`config.mk`:
```
export PLATFORM = ihp-sg13g2
export DESIGN_NAME = pipeline_hazard_ctrl
export DESIGN_NICKNAME = d
export VERILOG_FILES = /design/src/rtl/pipeline_hazard_ctrl.sv
export SDC_FILE = /design/constraint.sdc
export NUM_CORES = 1
export LEC_CHECK = 0
export ABC_AREA = 0
export BUFFER_PORTS_ARGS = -buffer_cell sg13g2_buf_2
export CAP_MARGIN = 20
export CORE_UTILIZATION = 40
export CTS_CLUSTER_DIAMETER = 100
export DETAILED_ROUTE_END_ITERATION = 16
export GPL_ROUTABILITY_DRIVEN = 0
export SETUP_SLACK_MARGIN = 0.5
export SLEW_MARGIN = 20
export SYNTH_ARGS = -nofsm -noshare
export SYNTH_HDL_FRONTEND = slang
export SYNTH_SLANG_ARGS = --single-unit
export TNS_END_PERCENT = 30
```
`constraint.sdc`:
```
create_clock -name i_clk -period 2.6 [get_ports i_clk]
set_clock_uncertainty 0.1 [all_clocks]
set_input_delay 0.26 -clock i_clk [delete_from_list [all_inputs] [get_ports i_clk]]
set_output_delay 0.26 -clock i_clk [all_outputs]
set_load 0.05 [all_outputs]
```
`src/rtl/pipeline_hazard_ctrl.sv`:
```
// Stall/flush scheduler for the five pipeline registers: load-use, MEM-stage mispredict
// flushes and multi-cycle LSU waits with timeout abort, plus stall/flush perf counters.
module pipeline_hazard_ctrl #(
    parameter int unsigned MEM_TIMEOUT = 255
) (
    input  logic        i_clk,
    input  logic        i_reset,
    input  logic [4:0]  i_id_rs1_addr,
    input  logic [4:0]  i_id_rs2_addr,
    input  logic        i_id_rs1_used,
    input  logic        i_id_rs2_used,
    input  logic [4:0]  i_ex_rd_addr,
    input  logic        i_ex_mem_rden,
    input  logic        i_mem_mispred,
    input  logic        i_mem_req,
    input  logic        i_mem_ack,
    input  logic        i_clr_cnt,
    output logic        o_pc_stall,
    output logic        o_ifid_stall,
    output logic        o_ifid_flush,
    output logic        o_idex_stall,
    output logic        o_idex_flush,
    output logic        o_exmem_stall,
    output logic        o_exmem_flush,
    output logic        o_memwb_flush,
    output logic [1:0]  o_state,
    output logic        o_mem_timeout,
    output logic [31:0] o_stall_cnt,
    output logic [15:0] o_flush_cnt
);

    typedef enum logic [1:0] {
        RUN      = 2'b00,
        MEM_WAIT = 2'b01
    } state_t;

    localparam logic [15:0] TIMEOUT_VAL = 16'(MEM_TIMEOUT);

    state_t      state_q, state_d;
    logic [15:0] wait_cnt_q, wait_cnt_d;
    logic        timeout_q, timeout_d;
    logic [31:0] stall_cnt_q, stall_cnt_d;
    logic [15:0] flush_cnt_q, flush_cnt_d;

    logic memwait;
    logic ldu;
    logic use_run_rules;
    logic flush_apply;
    logic pc_stall_c, ifid_stall_c, ifid_flush_c, idex_stall_c, idex_flush_c;
    logic exmem_stall_c, exmem_flush_c, memwb_flush_c;

    assign memwait = i_mem_req & ~i_mem_ack;
    assign ldu     = i_ex_mem_rden & (i_ex_rd_addr != 5'd0)
                   & ((i_id_rs1_used & (i_id_rs1_addr == i_ex_rd_addr))
                    | (i_id_rs2_used & (i_id_rs2_addr == i_ex_rd_addr)));

    always_comb begin
        state_d       = state_q;
        wait_cnt_d    = wait_cnt_q;
        timeout_d     = timeout_q;
        use_run_rules = 1'b0;
        flush_apply   = 1'b0;
        pc_stall_c    = 1'b0;
        ifid_stall_c  = 1'b0;
        ifid_flush_c  = 1'b0;
        idex_stall_c  = 1'b0;
        idex_flush_c  = 1'b0;
        exmem_stall_c = 1'b0;
        exmem_flush_c = 1'b0;
        memwb_flush_c = 1'b0;

        case (state_q)
            RUN: begin
                if (memwait) begin
                    pc_stall_c    = 1'b1;
                    ifid_stall_c  = 1'b1;
                    idex_stall_c  = 1'b1;
                    exmem_stall_c = 1'b1;
                    memwb_flush_c = 1'b1;
                    state_d       = MEM_WAIT;
                    wait_cnt_d    = 16'd1;
                end else begin
                    use_run_rules = 1'b1;
                end
            end
            MEM_WAIT: begin
                if (!memwait) begin
                    // Access completed (or request withdrawn): behave as RUN this cycle.
                    use_run_rules = 1'b1;
                    state_d       = RUN;
                    wait_cnt_d    = 16'd0;
                end else if (wait_cnt_q >= TIMEOUT_VAL) begin
                    // Drop the stuck access: bubble EX_MEM and MEM_WB, hold the front end.
                    pc_stall_c    = 1'b1;
                    ifid_stall_c  = 1'b1;
                    idex_stall_c  = 1'b1;
                    exmem_flush_c = 1'b1;
                    memwb_flush_c = 1'b1;
                    timeout_d     = 1'b1;
                    state_d       = RUN;
                    wait_cnt_d    = 16'd0;
                end else begin
                    pc_stall_c    = 1'b1;
                    ifid_stall_c  = 1'b1;
                    idex_stall_c  = 1'b1;
                    exmem_stall_c = 1'b1;
                    memwb_flush_c = 1'b1;
                    wait_cnt_d    = wait_cnt_q + 16'd1;
                end
            end
            default: begin
                state_d    = RUN;
                wait_cnt_d = 16'd0;
            end
        endcase

        if (use_run_rules) begin
            if (i_mem_mispred) begin
                ifid_flush_c  = 1'b1;
                idex_flush_c  = 1'b1;
                exmem_flush_c = 1'b1;
                flush_apply   = 1'b1;
            end else if (ldu) begin
                pc_stall_c   = 1'b1;
                ifid_stall_c = 1'b1;
                idex_flush_c = 1'b1;
            end
        end
    end

    assign o_pc_stall    = pc_stall_c    & ~i_reset;
    assign o_ifid_stall  = ifid_stall_c  & ~i_reset;
    assign o_ifid_flush  = ifid_flush_c  & ~i_reset;
    assign o_idex_stall  = idex_stall_c  & ~i_reset;
    assign o_idex_flush  = idex_flush_c  & ~i_reset;
    assign o_exmem_stall = exmem_stall_c & ~i_reset;
    assign o_exmem_flush = exmem_flush_c & ~i_reset;
    assign o_memwb_flush = memwb_flush_c & ~i_reset;

    always_comb begin
        stall_cnt_d = stall_cnt_q;
        flush_cnt_d = flush_cnt_q;
        if (i_clr_cnt) begin
            stall_cnt_d = 32'd0;
            flush_cnt_d = 16'd0;
        end else begin
            if (o_pc_stall && (stall_cnt_q != 32'hFFFF_FFFF)) begin
                stall_cnt_d = stall_cnt_q + 32'd1;
            end
            if (flush_apply && (flush_cnt_q != 16'hFFFF)) begin
                flush_cnt_d = flush_cnt_q + 16'd1;
            end
        end
    end

    always_ff @(posedge i_clk or posedge i_reset) begin
        if (i_reset) begin
            state_q     <= RUN;
            wait_cnt_q  <= 16'd0;
            timeout_q   <= 1'b0;
            stall_cnt_q <= 32'd0;
            flush_cnt_q <= 16'd0;
        end else begin
            state_q     <= state_d;
            wait_cnt_q  <= wait_cnt_d;
            timeout_q   <= timeout_d;
            stall_cnt_q <= stall_cnt_d;
            flush_cnt_q <= flush_cnt_d;
        end
    end

    assign o_state       = state_q;
    assign o_mem_timeout = timeout_q;
    assign o_stall_cnt   = stall_cnt_q;
    assign o_flush_cnt   = flush_cnt_q;

endmodule
```
; Word level (Yosys, flattened, before mapping)
; Cells that the tools add are included.
[totals]
reg_bits = 67
latch_bits = 0
mem_bits_rw = 0
rom_bits = 0
out_inout_bits = 59
mem_count = 0
[classes]
addsub = 3
mul = 0
div_mod_pow = 0
magnitude_cmp = 1
eq_ne = 7
shifts = 0
muxes = 32
n_bitwise = 14
n_reduce_logical = 9
[ops]
columns = cell, n
row1 = $mux 16, 5
row2 = $mux 32, 2
row3 = $add 16x1->16 const B, 2
row4 = $add 32x1->32 const B, 1
row5 = $ne 32x32->1 const B, 1
row6 = $pmux 16 s2, 1
row7 = $mux 1, 19
row8 = $ge 16x8->1 const B, 1
row9 = $ne 16x16->1 const B, 1
row10 = $and 1x1->1, 11
row11 = $eq 5x5->1, 2
row12 = $mux 2, 3
row13 = $reduce_bool 5->1, 1
row14 = $pmux 2 s2, 1
row15 = $reduce_bool 2->1, 2
row16 = $ne 3x3->1 const B, 1
row17 = $reduce_and 3->1, 1
row18 = $eq 2x1->1 const B, 1
row19 = $logic_and 1x1->1, 2
row20 = $logic_not 2->1, 1
row21 = $ne 2x2->1 const B, 1
row22 = $not 1->1, 2
row23 = $pmux 1 s2, 1
row24 = $reduce_and 2->1, 1
row25 = other kinds (2), 2

; Longest topological paths before layout
; Gate-level depths: netlist of run 1.
[logic_depth]
depth_word = 11
ltp_mapped = 8

; Least setup slack after synthesis of run 1
; OpenSTA, ideal clock, no wires.
[synth_timing]
path_type = input to output
from = in i_reset
to = out o_pc_stall
t_arrival_ns = 2.005
t_required_ns = 2.240
path_slack_ns = 0.235
stages = 6
cell_sequence = inv_1 nand2_1 o21ai_1 buf_4 buf_2 buf_1
[synth_between]
elab_chain_cells = 2
[synth_lines]
columns = element, line
row1 = from (decl), 7  ; input logic i_reset,
row2 = $not 1->1, n/a
row3 = $and 1x1->1, n/a
row4 = to (decl), 18  ; output logic o_pc_stall,
; No other way between the ends.

; Worst setup path after layout of run 1
[layout_timing]
from = reg wait_cnt_q[0]
to = out o_exmem_stall
[layout_between]
elab_chain_cells = 5
[layout_lines]
columns = element, line
row1 = from (decl), 40  ; logic [15:0] wait_cnt_q, wait_cnt_d;
row2 = from (signal assigned), 165  ; wait_cnt_q <= wait_cnt_d;
row3 = $ge 16x8->1, 92  ; end else if (wait_cnt_q >= TIMEOUT_VAL) begin
row4 = $mux 1, 92
row5 = $mux 1, 87  ; if (!memwait) begin
row6 = $pmux 1 s2, 72  ; case (state_q)
row7 = $and 1x1->1, 136  ; assign o_exmem_stall = exmem_stall_c & ~i_reset;
row8 = to (decl), 23  ; output logic o_exmem_stall,
; No other way between the ends.

==> results.yml, run 1 <==
status:
  status: "finished with violations"
  violations: "max-fanout violations"
final_layout:
  fin_nets: 493
  n_antenna_cell: 0
  drive_gt1_share_pct: 22.8
  area_growth_pct: 19.9
  nFillCells: 822
clock_network:
  ctsResizeCount: 0
  insertion_delay_ps: 330
  clk_pin_slew_ps: 30
  cts_root_buffer: "buf_4"
  ctsLongestPathBuffers: 2
  cts_tree: "done"
  htree_levels: 4
  cts_sinks: 58
  cts_buffers: 17
global_route:
  grt-ovfl-total: 0
  antenna_found_initial: 0
  grt_use_metal2_pct: 16.6
  grt_pass1_wl_um: 18900
  busiest_layer: "Metal2"
  metal4_usage_pct: 0
  grt_pass1_vias: 2960
  metal3_usage_pct: 10.8
  grtUsageTotal_pct: 6.69
  grt_start_max_net_pins: 17
die:
  coreArea_um2: 14300
  die-height_um: 157
  die_x_um: 157
  initial_core_util_pct: 41.9
  nWellTaps: 0
  fp.dieArea_um2: 24800
  num_io_pins: 83
  rows: 31
power_and_ir_drop:
  comb_power_share_pct: 5.1
  power_frac_seq_pct: 59.2
  power_switching_mw: 0.345
  power_leakage_nw: 482
  p_int_mw: 1.72
  ir_drop_uv: 3970
  switching_share_pct: 16.7
  p_clk_share_pct: 35.7
  p_per_area_nw_per_um2: 287
timing:
  finalCriticalPeriod_ps: 1940
  timing.final.ws_setup_ps: 657
  clock.fmax_mhz: 515
  fanout_violations: 1
  final.period_utilization_pct: 74.7
  hold_viol: 0
  fin_tns_setup_ps: 0
  rsz0062_at_grt: "false"
  tightestPinTransition_ps: 423
  slew_headroom_pct: 83.1
  drv_slew: 0
  setup_viol: 0
routing:
  drc: 0
  dr.pass1.iters: 4
  wire_per_inst_um: 25.1
  vias: 2852
  vias_per_cell: 6.03
  wirelength_um: 11900
  first_iter_violations: 109
  ant_nets: 0
synth:
  synth_top_cells_by_area: "dfrbpq_1, mux2_1, nor2_1"
  syn-num-nets: 384
  syn-cell-area_um2: 5990
  ys_warn_count: 1
  synth_cell_types: 35
  synth.most_common_cell: "dfrbpq_1"
  synth_flop_cell: "dfrbpq_1"
  synth.yosys.seq_area_share_pct: 47.5
  yosysTopAreaCell: "dfrbpq_1"
  syn_inst: 360
  synth_common_cells: "dfrbpq_1, nor2_1, nand3_1"
  ys_seq_elements: 58
  yosysTopAreaCellShare_pct: 47.5
  syn-mean-instance-area_um2: 16.6
job:
  drv_cap: 0
worst_setup_path:
  crit_buf_inv: 1
  slowest_stage: "dfrbpq_1"
  critical_path_required_ps: 2240
  cp.arrival_ps: 1580
  slowest_delay_ps: 250
  critPathKind: "register to output port"
  reg2reg_from: "o_stall_cnt[7]"
  startpoint_type: "register"
  crit_start: "wait_cnt_q[0]"
  cp_max_fo: 8
  crit_family: "simple AND/OR/NAND/NOR gates"
  crit_chain: "and4_1 > nand3_1 > nor2_1 > nand3_1 > nand2_1 > nor2_1 > buf_2"
  worstSetupEndpointType: "output port"
placed_design:
  dpl_worst_slack_ps: 691
  numPortBuffers: 81
  dp_hpwl_um: 9210
worst_hold_path:
  hp-class: "input port to register"
  worstHoldStart: "i_mem_mispred"
==> final timing paths <==
check,slack [ps],to,depth (start not counted)
worst max-delay path,660,o_exmem_stall,7
worst min-delay path,70,o_flush_cnt[0],3
worst max register to register,700,o_stall_cnt[14],7
worst min register to register,180,o_mem_timeout,2
max in group asynchronous,1520,o_stall_cnt[22],5
min in group asynchronous,120,wait_cnt_q[3],2
==> cell type report <==
| type | count | area [µm²] | area share, % |
|---|---|---|---|
| flip-flops and latches | 58 | 2840 | 39.6 |
| tie cells | 1 | 7.26 | 0.101 |
| inverters | 19 | 105 | 1.47 |
| repair buffers | 105 | 918 | 12.8 |
| clock buffers | 17 | 392 | 5.46 |
| clock inverters | 6 | 32.7 | 0.455 |
| multi-input cells | 267 | 2880 | 40.2 |
==> metal layers <==
layer	up-vias	wire length, µm
Metal1	1520	-
Metal2	1301	6360
Metal3	28	5400
Metal4	3	82
Metal5	-	14
==> cells by family after synthesis <==
| family | count (synthesis) | share of synthesized area, % |
|---|---|---|
| AND/OR/NAND/NOR | 175 | 28.3 |
| flip-flops | 58 | 47.5 |
| AO/OA/AOI/OAI | 46 | 7.61 |
| buffers and inverters | 34 | 4.24 |
| XOR/XNOR | 28 | 6.79 |
| multiplexers | 18 | 5.45 |
| other | 1 | 0.121 |
==> registers in the layout (all words and copies together) (netlist names) <==
name	flops
o_flush_cnt	16
o_mem_timeout	1
o_stall_cnt	32
o_state	1
wait_cnt_q	8
==> layout by cell type, fill, tap and decap left out, types with 2 or more instances in the layout <==
master,synthesis,final
nor3_1,8,8
or4_1,2,2
nor2b_1,19,19
buf_8,2,16
nand2b_1,3,3
xor2_1,21,21
nand2_1,21,21
or3_1,6,6
a21oi_1,15,15
and3_1,6,6
nor2_1,45,45
nand3b_1,3,3
buf_1,11,23
dfrbpq_1,58,58
and4_1,12,12
o21ai_1,22,22
buf_2,1,81
a21o_1,4,4
nand4_1,13,13
a221oi_1,3,3
mux2_1,18,18
inv_1,19,24
nand3_1,23,23
and2_1,4,4
nor4_1,2,2
nor4_2,4,4
xnor2_1,7,7
==> power groups by stage <==
stage	clock, mW	combinational (mW)	sequential (mW)
5_1_grt	0.793	0.115	1.22
4_1_cts	0.753	0.106	1.22
6_report	0.737	0.105	1.22
2_1_floorplan	0	0.0614	1.24
3_5_place_dp	0	0.104	1.23
3_3_place_gp	0	0.102	1.23
==> worst min-delay path: cells and delay by family <==
family / cells / cell delay [ps]
buffers and inverters: 1 / 90
AO/OA/AOI/OAI: 1 / 80
AND/OR/NAND/NOR: 1 / 30
==> what timing repair did <==
| action | in CTS | in global routing |
|---|---|---|
| endpoints found under the hold margin | 1 | 0 |
| setup buffers | 0 | 0 |
| endpoints found under the setup margin | 0 | 0 |
| hold buffers | 1 | 0 |
==> through the flow <==
step / cells / utilization, % / power, mW / instance area, µm² / hold slack (ps)
3_3_place_gp: 449 / 47.2 / 1.33 / 6740 / 173
2_1_floorplan: 360 / - / 1.30 / 5990 / 172
4_1_cts: 473 / 50.3 / 2.08 / 7180 / 47.4
3_5_place_dp: 449 / 47.2 / 1.34 / 6740 / 173
6_report: 473 / 50.3 / 2.06 / 7180 / 70.2
5_1_grt: 473 / 50.3 / 2.13 / 7180 / 50.6
(Power assumes the default switching activity.)
==> run 2: changes to the inputs <==
==> constraint.sdc (replaced) <==
create_clock -name i_clk -period 1.91 [get_ports i_clk]
set_clock_uncertainty 0.1 [all_clocks]
set_input_delay 0.191 -clock i_clk [delete_from_list [all_inputs] [get_ports i_clk]]
set_output_delay 0.191 -clock i_clk [all_outputs]
set_load 0.05 [all_outputs]
==> results.yml, run 2 (synthesis results as in run 1) <==
worst_setup_path:
  worstSetupEndpointType: "register"
  startpoint_type: "register"
  slowest_delay_ps: 190
  reg2reg_from: "wait_cnt_q[2]"
  cp.arrival_ps: 1870
  critical_path_required_ps: 2020
  crit_start: "wait_cnt_q[2]"
  path_common_cell: "buf_1"
  crit_chain: "and4_1 > nand3_1 > buf_1 > buf_1 > buf_1 > buf_1 > buf_1 > buf_1 > buf_1 > buf_1 > buf_1 > buf_2 > buf_8 > or4_1 > nand2_1"
  cp_max_fo: 2
  critPathKind: "register to register"
  slowest_stage: "dfrbpq_2"
clock_network:
  cts_tree: "done"
  cts_sinks: 58
  cts_buffers: 17
  clk_pin_slew_ps: 30
  ctsLongestPathBuffers: 2
  htree_levels: 4
  cts_root_buffer: "buf_4"
  insertion_delay_ps: 330
die:
  coreArea_um2: 14300
  nWellTaps: 0
  die-height_um: 157
  num_io_pins: 83
  fp.dieArea_um2: 24800
  die_x_um: 157
  initial_core_util_pct: 41.9
  rows: 31
status:
  status: "finished with violations"
  violations: "max-fanout violations"
final_layout:
  area_growth_pct: 37.5
  nFillCells: 778
  final_cell_mix: "buf_1, buf_2, nor2_1"
  regArea_um2: 2880
  n_antenna_cell: 0
  drive_gt1_share_pct: 28.2
  final_common_cell: "buf_1"
  largest_reg_flops: 32
  fin_nets: 589
  multi_input_area_um2: 2960
job:
  drv_cap: 0
timing:
  timing.final.ws_setup_ps: 155
  setup_viol: 0
  finalCriticalPeriod_ps: 1750
  final.period_utilization_pct: 91.9
  fin_tns_setup_ps: 0
  slew_headroom_pct: 88.1
  clock.fmax_mhz: 570
  drv_slew: 0
  hold_viol: 0
  tightestPinTransition_ps: 297
  rsz0062_at_grt: "true"
  fanout_violations: 1
placed_design:
  numPortBuffers: 81
  dpl_worst_slack_ps: 149
  dp_hpwl_um: 9320
worst_hold_path:
  hp-class: "input port to register"
  worstHoldStart: "i_mem_req"
power_and_ir_drop:
  p_per_area_nw_per_um2: 353
  ir_drop_uv: 13400
  power_leakage_nw: 430
routing:
  vias: 3284
  first_iter_violations: 224
  vias_per_cell: 5.69
  wl_metal3_um: 5890
  dr.pass1.iters: 4
  wirelength_um: 14000
  wire_per_inst_um: 24.2
  ant_nets: 0
  drt-metal2-wl_um: 7540
  route.metal4.wl_um: 520
  drc: 0
global_route:
  grt-ovfl-total: 0
  grtUsageTotal_pct: 7.48
  grt_pass1_vias: 3253
  grt_pass1_wl_um: 20900
  grt_start_max_net_pins: 17
  antenna_found_initial: 0
-- run 2: final cells by class --
| cell class | instances | area share (%) |
|---|---|---|
| multi-input cells | 267 | 35.9 |
| flip-flops and latches | 58 | 35.0 |
| repair buffers | 201 | 21.8 |
| clock buffers | 25 | 5.46 |
| inverters | 19 | 1.32 |
| clock inverters | 6 | 0.397 |
| tie cells | 1 | 0.0881 |
-- run 2: power breakdown --
group,internal (mW),switching [mW]
registers,1.65,0.00623
logic,0.0649,0.108
clock network,0.687,0.382
total,2.41,0.497
-- run 2: timing repair --
action / in CTS / in global routing
endpoints found under the setup margin: 39 / 55
hold endpoints to repair: 2 / 0
cloned: 0 / 0
hold buffers: 2 / 0
resized for setup: 26 / 27
setup buffers: 54 / 35
pin swaps: 19 / 21
-- run 2: worst max-delay path, delay by kind of cell, from the launching register on --
kind                   cells  cell delay (ps)
buffers and inverters     11              800
flip-flops                 1              190
AND/OR/NAND/NOR            4              540
-- run 2: path summary, 6_finish.rpt --
path                       slack, ps              end  depth (start not counted)
max in group asynchronous        910   o_flush_cnt[4]                          5
setup reg to reg                 160    wait_cnt_q[7]                         15
setup / recovery                 160    wait_cnt_q[7]                         15
min in group asynchronous        190  o_stall_cnt[28]                          3
hold reg to reg                  180    o_mem_timeout                          2
hold / removal                    80    o_mem_timeout                          3
-- run 2: stage by stage --
stage	instances	hold WS (ps)	total power, mW	utilization [%]	instance area (µm²)
after CTS	542	68.9	2.91	55.2	7890
after global routing	577	83.6	3.00	57.6	8230
final	577	83.4	2.90	57.6	8230
after global placement	455	172	1.82	47.7	6820
after detailed placement	455	173	1.82	47.7	6820
after floorplan	360	172	1.77	-	6050
-- run 2: layer usage --
layer | part of all wire (%) | vias to the layer above | GRT usage [%]
Metal5 | 0 | - | 0
Metal1 | - | 1721 | -
Metal2 | 54 | 1470 | 19.4
Metal4 | 3.7 | 0 | 0
Metal3 | 42 | 93 | 11.4
